### config.mk
export PLATFORM = ihp-sg13g2
export DESIGN_NAME = i2s_frame_rx
export DESIGN_NICKNAME = d
export VERILOG_FILES = /design/src/rtl/i2s_frame_rx.sv
export SDC_FILE = /design/constraint.sdc
export NUM_CORES = 1
export LEC_CHECK = 0
export CAP_MARGIN = 20
export CELL_PAD_IN_SITES_DETAIL_PLACEMENT = 1
export CELL_PAD_IN_SITES_GLOBAL_PLACEMENT = 1
export CORE_MARGIN = 35
export CORE_UTILIZATION = 56
export DETAILED_ROUTE_END_ITERATION = 10
export DONT_BUFFER_PORTS = 1
export PLACE_DENSITY_LB_ADDON = 0.1
export SLEW_MARGIN = 5
export SYNTH_ARGS = -nofsm -noshare
export SYNTH_HDL_FRONTEND = slang
export SYNTH_SLANG_ARGS = --single-unit
### constraint.sdc
create_clock -name clk -period 10.45 [get_ports clk]
set_clock_uncertainty 0.05 [all_clocks]
set_input_delay 2.09 -clock clk [delete_from_list [all_inputs] [get_ports clk]]
set_output_delay 2.09 -clock clk [all_outputs]
set_load 0.01 [all_outputs]
### src/rtl/i2s_frame_rx.sv
// I2S receiver: oversamples BCK/LRCK/DATA in the clk domain and emits one {left,right} frame per LRCK period.
// Optional I2S_LOCK_DETECT_EN: start is withheld until LOCK_FRAMES consecutive well-formed frames are seen.
module i2s_frame_rx #(
    parameter int SYNC_STAGES = 2,
    parameter int BCK_TIMEOUT = 255,
    parameter int LOCK_FRAMES = 4
) (
    input  logic        clk,
    input  logic        reset,
    input  logic        i2s_bck,
    input  logic        i2s_lrck,
    input  logic        i2s_data,
    output logic [63:0] data,
    output logic        start,
    output logic [5:0]  bits_per_ch,
    output logic        frame_err,
    output logic        locked
);
    localparam int I2S_BITS = 32;
    localparam int TW       = $clog2(BCK_TIMEOUT + 1);

    typedef enum logic [1:0] {IDLE, SYNC, LEFT, RIGHT} state_t;

    state_t                 state, nxt;
    logic [SYNC_STAGES-1:0] bck_sync, lrck_sync, data_sync;
    logic                   bck_hist, bck_s, lrck_s, data_s, bck_rise;
    logic                   lr_prev, chg, timeout;
    logic                   in_slot, shift_en, close_l, close_r, to_err;
    logic [TW-1:0]          to_cnt;
    logic [I2S_BITS-1:0]    sh, slot_word, left_word, right_word;
    logic [5:0]             cnt, cnt_inc, right_bits;
    logic                   emit_pend, start_ok;

    // input synchronisers plus one history flop on BCK for edge detection
    always_ff @(posedge clk or posedge reset) begin
        if (reset) begin
            bck_sync  <= '0;
            lrck_sync <= '0;
            data_sync <= '0;
            bck_hist  <= 1'b0;
        end else begin
            bck_sync  <= {bck_sync[SYNC_STAGES-2:0], i2s_bck};
            lrck_sync <= {lrck_sync[SYNC_STAGES-2:0], i2s_lrck};
            data_sync <= {data_sync[SYNC_STAGES-2:0], i2s_data};
            bck_hist  <= bck_s;
        end
    end

    assign bck_s    = bck_sync[SYNC_STAGES-1];
    assign lrck_s   = lrck_sync[SYNC_STAGES-1];
    assign data_s   = data_sync[SYNC_STAGES-1];
    assign bck_rise = bck_s & ~bck_hist;
    assign chg      = lrck_s ^ lr_prev;
    assign timeout  = !bck_rise && (to_cnt == TW'(BCK_TIMEOUT - 1));

    // current slot word with this bit placed MSB-first; bits past 32 are dropped
    always_comb begin
        slot_word = sh;
        if (!cnt[5])
            slot_word[5'd31 - cnt[4:0]] = data_s;
        cnt_inc = (cnt == 6'd63) ? cnt : cnt + 6'd1;
    end

    always_ff @(posedge clk or posedge reset) begin
        if (reset)
            state <= IDLE;
        else
            state <= nxt;
    end

    always_comb begin
        nxt = state;
        if (bck_rise) begin
            case (state)
                IDLE:    nxt = SYNC;
                SYNC:    if (lr_prev && !lrck_s) nxt = LEFT;
                LEFT:    if (chg) nxt = RIGHT;
                RIGHT:   if (chg) nxt = LEFT;
                default: nxt = IDLE;
            endcase
        end else if (timeout) begin
            nxt = IDLE;
        end
    end

    always_comb begin
        in_slot  = (state == LEFT) || (state == RIGHT);
        shift_en = bck_rise && in_slot;
        close_l  = shift_en && chg && (state == LEFT);
        close_r  = shift_en && chg && (state == RIGHT);
        to_err   = timeout && in_slot;
    end

    always_ff @(posedge clk or posedge reset) begin
        if (reset) begin
            lr_prev    <= 1'b0;
            to_cnt     <= '0;
            sh         <= '0;
            cnt        <= '0;
            left_word  <= '0;
            right_word <= '0;
            right_bits <= '0;
            emit_pend  <= 1'b0;
            frame_err  <= 1'b0;
        end else begin
            if (bck_rise)
                lr_prev <= lrck_s;
            if (bck_rise || timeout)
                to_cnt <= '0;
            else
                to_cnt <= to_cnt + TW'(1);
            // the bit on an LRCK change is the last bit of the closing slot
            if (shift_en) begin
                if (chg) begin
                    sh  <= '0;
                    cnt <= '0;
                end else begin
                    sh  <= slot_word;
                    cnt <= cnt_inc;
                end
            end else if (!in_slot) begin
                sh  <= '0;
                cnt <= '0;
            end
            if (close_l)
                left_word <= slot_word;
            if (close_r) begin
                right_word <= slot_word;
                right_bits <= cnt_inc;
            end
            emit_pend <= close_r;
            frame_err <= ((close_l || close_r) && cnt[5]) || to_err;
        end
    end

    always_ff @(posedge clk or posedge reset) begin
        if (reset) begin
            data        <= '0;
            start       <= 1'b0;
            bits_per_ch <= '0;
        end else begin
            start <= emit_pend && start_ok;
            if (emit_pend) begin
                data        <= {left_word, right_word};
                bits_per_ch <= right_bits;
            end
        end
    end

`ifdef I2S_LOCK_DETECT_EN
    localparam int GW = $clog2(LOCK_FRAMES + 1);

    logic [5:0]  left_bits;
    logic        left_ovf, frame_good;
    logic [GW-1:0] good_cnt;
    logic [GW:0]   good_inc;

    assign good_inc = {1'b0, good_cnt} + (GW+1)'(1);
    assign start_ok = frame_good && (good_inc >= (GW+1)'(LOCK_FRAMES));

    always_ff @(posedge clk or posedge reset) begin
        if (reset) begin
            left_bits  <= '0;
            left_ovf   <= 1'b0;
            frame_good <= 1'b0;
            good_cnt   <= '0;
            locked     <= 1'b0;
        end else begin
            if (close_l) begin
                left_bits <= cnt_inc;
                left_ovf  <= cnt[5];
            end
            if (close_r)
                frame_good <= (cnt_inc == left_bits) && !cnt[5] && !left_ovf;
            // good_cnt parks at LOCK_FRAMES-1 once locked
            if (timeout) begin
                good_cnt <= '0;
                locked   <= 1'b0;
            end else if (emit_pend) begin
                if (frame_good) begin
                    if (!start_ok)
                        good_cnt <= good_inc[GW-1:0];
                    locked <= start_ok;
                end else begin
                    good_cnt <= '0;
                    locked   <= 1'b0;
                end
            end
        end
    end
`else
    assign start_ok = 1'b1;

    always_ff @(posedge clk or posedge reset) begin
        if (reset)
            locked <= 1'b0;
        else if (timeout)
            locked <= 1'b0;
        else if (emit_pend)
            locked <= 1'b1;
    end
`endif

endmodule

### ihp-sg13g2_excerpts/config.mk
# From ihp-sg13g2/config.mk (excerpt)
# The design's config.mk overrides what is set with ?=.
export DONT_USE_CELLS += \
sg13g2_lgcp_1 \
sg13g2_sighold \
sg13g2_slgcp_1 \
sg13g2_dfrbp_2
export IO_PLACER_V ?= Metal2
export IO_PLACER_H ?= Metal3
export CORE_MARGIN ?= 17.5
export PLACE_DENSITY ?= 0.65
export MIN_ROUTING_LAYER    ?= Metal2
export MAX_ROUTING_LAYER    ?= Metal5
### ihp-sg13g2_excerpts/tech.lef
# From ihp-sg13g2/lef/sg13g2_tech.lef (excerpt)
LAYER Metal1
  TYPE ROUTING ;
  DIRECTION HORIZONTAL ;
  PITCH 0.42 ;
  WIDTH 0.16 ;
END Metal1
LAYER Metal2
  TYPE ROUTING ;
  DIRECTION VERTICAL ;
  PITCH 0.48 ;
  WIDTH 0.20 ;
END Metal2
LAYER Metal3
  TYPE ROUTING ;
  DIRECTION HORIZONTAL ;
  PITCH 0.42 ;
  WIDTH 0.20 ;
END Metal3
LAYER Metal4
  TYPE ROUTING ;
  DIRECTION VERTICAL ;
  PITCH 0.48 ;
  WIDTH 0.20 ;
END Metal4
LAYER Metal5
  TYPE ROUTING ;
  DIRECTION HORIZONTAL ;
  PITCH 0.42 ;
  WIDTH 0.20 ;
END Metal5
# From ihp-sg13g2/lef/sg13g2_stdcell.lef (excerpt)
SITE CoreSite
  CLASS CORE ;
  SIZE 0.48 BY 3.78 ;
END CoreSite
### ihp-sg13g2_excerpts/setRC.tcl
# From ihp-sg13g2/setRC.tcl (excerpt)
# kohm/um and pF/um, for estimates until the routed wires are extracted.
set_layer_rc -layer Metal2 -resistance 2.53519E-03 -capacitance 1.69121E-04
set_layer_rc -layer Metal3 -resistance 1.54329E-03 -capacitance 1.82832E-04
set_layer_rc -layer Metal4 -resistance 6.31424E-04 -capacitance 1.66454E-04
set_layer_rc -layer Metal5 -resistance 6.84051E-04 -capacitance 8.57431E-05
set_wire_rc -signal -resistance 2.07259E-03 -capacitance 1.73072E-04
set_wire_rc -clock -resistance 2.48603E-03 -capacitance 1.44812E-04
### ihp-sg13g2_excerpts/cells.lib
/* Excerpt of the cell library that the flow read, with its values unchanged. It holds, for a
   selection of cell families, the type with the most total area after synthesis. It also covers
   part of the worst setup path after synthesis. Delay tables are given for some arcs of that path,
   cut to the rows and columns near its slews and loads. The other tables are samples, cut to their
   first index points. Other cells, attributes and tables are omitted. */
/* ihp-sg13g2/lib/sg13g2_stdcell_typ_1p20V_25C.lib */
library (sg13g2_stdcell_typ_1p20V_25C) {
  delay_model : table_lookup;
  capacitive_load_unit (1,pf);
  leakage_power_unit : "1pW";
  time_unit : "1ns";
  voltage_unit : "1V";
  nom_temperature : 25;
  nom_voltage : 1.2;
  operating_conditions (sg13g2_stdcell_typ_1p20V_25C) {
    process : 1;
    temperature : 25;
    voltage : 1.2;
  }
  power_lut_template (POWER_7x7ds1) {
    variable_1 : input_transition_time;
    variable_2 : total_output_net_capacitance;
  }
  lu_table_template (TIMING_DELAY_7x7ds1) {
    variable_1 : input_net_transition;
    variable_2 : total_output_net_capacitance;
  }
  power_lut_template (passive_POWER_7x1ds1) {
    variable_1 : input_transition_time;
  }
  cell (sg13g2_a21oi_1) {
    area : 9.072;
    cell_leakage_power : 114.477;
    pin (Y) {
      direction : "output";
      function : "!((A1*A2)+B1)";
      max_capacitance : 0.3;
    }
    pin (A1) {
      direction : "input";
      capacitance : 0.00301392;
    }
    pin (A2) {
      direction : "input";
      capacitance : 0.00304949;
    }
    pin (B1) {
      direction : "input";
      capacitance : 0.00287829;
    }
  }
  cell (sg13g2_dfrbpq_1) {
    area : 48.9888;
    cell_leakage_power : 510.516;
    pin (Q) {
      direction : "output";
      function : "IQ";
      max_capacitance : 0.3;
      timing () {
        related_pin : "CLK";
        timing_sense : non_unate;
        timing_type : rising_edge;
        cell_rise (TIMING_DELAY_7x7ds1) {
          index_1 ("0.0186, 0.0966");
          index_2 ("0.001, 0.0234");
          values ( \
            "0.156312, 0.221556", \
            "0.193883, 0.259702" \
          );
        }
      }
    }
    pin (CLK) {
      direction : "input";
      capacitance : 0.00276968;
      internal_power () {
        rise_power (passive_POWER_7x1ds1) {
          index_1 ("0.0186, 0.0966, 0.174");
          values ( \
            "0.0110468, 0.0106605, 0.0106869" \
          );
        }
      }
    }
    pin (D) {
      direction : "input";
      capacitance : 0.00141962;
    }
    pin (RESET_B) {
      direction : "input";
      capacitance : 0.00508666;
    }
    ff (IQ,IQN) {
      clear : "RESET_B'";
      clocked_on : "CLK";
      next_state : "D";
    }
  }
  cell (sg13g2_mux2_1) {
    area : 18.144;
    cell_leakage_power : 246.339;
    pin (X) {
      direction : "output";
      function : "(!S*A0)+(S*A1)";
      max_capacitance : 0.3;
      internal_power () {
        related_pin : "S";
        rise_power (POWER_7x7ds1) {
          index_1 ("0.0186, 0.0966, 0.174");
          index_2 ("0.001, 0.0234");
          values ( \
            "0.00907677, 0.00945737", \
            "0.00898543, 0.00934673", \
            "0.00895423, 0.00924473" \
          );
        }
      }
    }
    pin (A0) {
      direction : "input";
      capacitance : 0.00278055;
    }
    pin (A1) {
      direction : "input";
      capacitance : 0.00288461;
    }
    pin (S) {
      direction : "input";
      capacitance : 0.00505031;
    }
  }
  cell (sg13g2_o21ai_1) {
    area : 9.072;
    cell_leakage_power : 126.64;
    pin (Y) {
      direction : "output";
      function : "!((A1+A2)*B1)";
      max_capacitance : 0.3;
    }
    pin (A1) {
      direction : "input";
      capacitance : 0.00337155;
    }
    pin (A2) {
      direction : "input";
      capacitance : 0.0033406;
    }
    pin (B1) {
      direction : "input";
      capacitance : 0.00320963;
    }
  }
}
* After elaboration in Yosys (flattened, before gate mapping) *
Cells that the tools add are included.

storage, ports and cells
  register bits after elaboration = 200

cells by class
  multiplexer cells = 20
  eq/ne operators = 9
  bitwise gates (word level) = 3
  magnitude comparators = 2
  add/sub/neg operators = 3
  reduce and logical (&&, ||, !) cells = 19

operators with widths
  kind                   number
  $mux W32               4
  $bwmux W32             1
  $mux W6                4
  $mux W2                5
  $logic_and A1 B1 Y1    9
  $ne A3 B3 Y1 const B   3
  $add A8 B1 Y8 const B  1
  $eq A8 B8 Y1 const B   1
  $mux W8                1
  $pmux W2 S4            1
  $add A6 B1 Y6 const B  1
  $eq A6 B6 Y1 const B   1
  $lt A5 B6 Y1 const B   1
  $demux W1 S5           1
  $ge A5 B1 Y1 const B   1
  $sub A5 B5 Y5 const A  1
  $eq A2 B2 Y1 const B   2
  $logic_or A1 B1 Y1     4
  $reduce_and A4 Y1      1
  $reduce_bool A2 Y1     2
  $mux W1                3
  $eq A2 B1 Y1 const B   1
  $logic_not A1 Y1       2
  $logic_not A2 Y1       1
  4 further kinds        4

* Longest topological paths before layout *
  depth in word-level cells = 9
  mapped depth = 7
  gate-level depth less buffers = 5

* Worst setup path after synthesis *
OpenSTA, ideal clock, no wires.

  kind = reg-to-output
  start = reg locked
  end = out locked
  arrival time = 0.182 ns
  path buffers = 0
  required time = 8.310 ns
  path slack = 8.128 ns
  stages on the path, launching flop included = 1
  cells stage by stage = dfrbpq_1

RTL lines
  element                 line  text
  from (decl)             17    output logic locked
  from (signal assigned)  196   locked <= 1'b0;
  from (signal assigned)  198   locked <= 1'b0;
  from (signal assigned)  200   locked <= 1'b1;

No word-level cell between the ends.

* Use of the excerpt's cells after synthesis *
instances and area
  library cell                   number  total area (um^2)
  dfrbpq_1                       200     9,797.8
  mux2_1                         133     2,413.2
  a21oi_1                        62      562.5
  o21ai_1                        43      390.1
  types not in the excerpt (29)  284     2,750.3
  total                          722     15,913.7

* Worst setup path after synthesis, arc by arc *
OpenSTA, ideal clock, no wires.

launch
  kind = reg-to-output
  clock arrival at the launching flip-flop = 0.0000 ns

arc by arc
  library cell  arc     edges       slew at the input (ns)  load capacitance (pF)  cell delay (ns)  output arrival (ns)
  dfrbpq_1      CLK->Q  rise->rise  0.0000                  0.0130                 0.1822           0.1822

at the end point
  arrival time = 0.1822 ns
  required time = 8.3100 ns
  path slack = 8.1278 ns

==> reports/qor.yml <==
run_status:
  status: "finished, violations left"
  violations: "fanout limit"
routing:
  dr_wl_metal3_um: 13250
  drtAntennaViolNets: 0
  dr.pass1.iters: 4
  via_count: 5583
  drt-total-wl_um: 28600
  metal2_length_um: 14950
  vias_per_cell: 6.859
  wl_per_cell_um: 35.13
  drc: 0
  metal4WireLength_um: 402
  first_iter_violations: 234
finish:
  drive_gt1_share_pct: 7.617
  fin_nets: 813
  final_common_cell: "dfrbpq_1"
  syn_to_final_growth_pct: 9.554
  final_cell_mix: "200 x dfrbpq_1, 133 x mux2_1, 91 x buf_1"
  diodes: 0
  n_fill_cell: 1510
die:
  n_tap_cell: 0
  fp.dieH_um: 238.6
  dieArea_sq_mm: 0.05692
  ioPinCount: 78
  rows: 43
  start_util_pct: 58.11
  die_x_um: 238.6
  coreArea_sq_mm: 0.02738
timing:
  tns_ns: 0
  max_freq_ghz: 0.3050
  fanout_violations: 1
  holdWs_ns: 0.1438
  hold_violations: 0
  timing.final.crit_share_pct: 31.37
  fin_crit_ns: 3.278
  rsz0062_at_grt: "false"
  tightest_slew_ns: 1.023
  slew_viol_final: 0
  slew_headroom_pct: 59.21
  setup_viol: 0
  setup_slack_ns: 7.172
synth:
  synthCells: 722
  yosys.area_share.simple_pct: 9.292
  synth_top_cell_by_area: "dfrbpq_1"
  synth_comb_area_leader: "multiplexers"
  synth_compound_gate_area_share_pct: 7.466
  synth_seq_cells: 200
  synth_cell_types: 33
  synthXorXnorAreaFrac_pct: 0.4561
  synth_mux_area_share_pct: 15.67
  synth_nets: 727
  ys_seq_area_share_pct: 61.57
  ys_warn_count: 1
  yosys_most_used_dff: "dfrbpq_1"
  avgSynthCellArea_sq_um: 22.04
  synth_area_leaders: "dfrbpq_1 62%, mux2_1 15%, a21oi_1 3.5%"
  synth_top_cell_area_share_pct: 61.57
  syn_area_sq_mm: 0.01591
global_route:
  antenna_found_initial: 0
  track_usage_pct: 6.562
  grt.overflow.total: 0
  grt_max_degree: 17
  grt_pass1_wl_um: 44040
  grt_pass1_vias: 6070
clock_tree:
  cts_root_buf: "buf_8"
  cts.sinks: 200
  cts_tree: "built"
  post_cts_resized: 0
  clkLatencyLatePin_ns: 0.37
  cts_inserted_buffers: 49
  cts_setup_buffers: 0
  max-clock-path-buffers: 3
  cts_max_level: 5
  hold_buffers: 0
  clk_pin_slew_ns: 0.03
power:
  internal_power_uw: 1695
  swShare_pct: 17.56
  combPwrFrac_pct: 6.7
  clkPwrFrac_pct: 33.3
  p_leak_uw: 0.6645
  cellPowerDensity_mw_per_mm2: 118.0
  ir_worst_vdd_v: 0.0008851
  p_seq_share_pct: 60.0
  fin_total_pwr_uw: 2057
  p_switching_uw: 361.3
setup_path:
  path_cells: "inv_1 > buf_1 > buf_1 > buf_1 > buf_1 > buf_1 > buf_1"
  critPathSlowestCell: "buf_1"
  cp.buffers_inverters: 7
  cpPeakStageDelay_ns: 0.24
  required_ns: 10.59
  crit_path_end_kind: "async pin"
  startpoint_type: "primary input"
  cp_max_fo: 8
  cpMostUsedCell: "buf_1"
  path_class: "in -> async"
  critical-path-top-delay-family: "buffers and inverters"
  worst_ep_arrival_time_ns: 3.42
placement:
  detailedPlace.worstSlack_ns: 6.746
  port_buffers: 0
  place_hpwl_um: 21010
  globalplace.congestion: 0.5149
job:
  maxCapViolCount: 0
hold_path:
  worstHoldPathType: "reg -> reg"
==> per-layer routing <==
layer / up-vias / part of all wire, % / track usage (%)
Metal5: - / 0 / 0
Metal4: 0 / 1.4 / 0
Metal3: 66 / 46 / 10.85
Metal2: 2676 / 52 / 15.89
Metal1: 2841 / - / -
==> final cells by class <==
type	instances	area (sq um)	area share, %
Clock buffer	49	1504	8.627
Clock inverter	8	43.55	0.2498
Inverter	35	196.0	1.124
Multi-Input combinational cell	431	5233	30.01
Sequential cell	200	9798	56.20
Timing Repair Buffer	91	660.4	3.788
==> final timing paths <==
kind	slack, ns	to	startpoint	cells after the start
max in group clk	7.71	data[62]	data[62]	0
worst max-delay path	7.17	data[38]	reset	7
worst min register to register	0.14	data_sync[1]	data_sync[0]	0
worst min-delay path	0.14	data_sync[1]	data_sync[0]	0
min in group asynchronous	1.86	data[29]	reset	1
worst max register to register	7.88	left_word[13]	lrck_sync[1]	7
==> sequential cells by signal, summed over array words and instances (netlist names), 6 cells and up <==
register     cells
right_word      32
to_cnt           8
data            64
right_bits       6
left_word       32
cnt              6
sh              32
bits_per_ch      6
==> metrics by stage <==
stage | std cells | area, sq um | util (%)
after global routing | 814 | 17430 | 63.67
final | 814 | 17430 | 63.67
after CTS | 814 | 17430 | 63.67
after detailed placement | 757 | 15890 | 58.01
after global placement | 757 | 15890 | 58.01
after floorplan | 722 | 15910 | -
==> logic make-up after synthesis <==
kind of cell / count (synthesis)
flip-flops: 200
AND/OR/NAND/NOR: 164
multiplexers: 137
AO/OA/AOI/OAI: 125
buffers and inverters: 91
XOR/XNOR: 5
==> cell usage after synthesis, types with 4 or more instances <==
library cell and n:
inv_1 34, a22oi_1 10, dfrbpq_1 200, buf_4 7, nor2b_1 8, nor2_1 39, nand3_1 37, a21oi_1 62
and2_1 6, buf_2 19, nand2_1 16, mux2_1 133, o21ai_1 43, nand4_1 9, mux2_2 4, buf_8 12
buf_1 18, or2_1 29, a21o_1 10
==> power by group through the flow <==
stage	Clock, uW	Sequential [uW]	Combinational, uW
floorplan	0	1230	120
global placement	0	1250	130
detailed placement	0	1250	137
CTS	692	1240	140
global route	725	1250	154
finish	685	1230	138
Note: power is estimated with default switching activity, not from simulation.
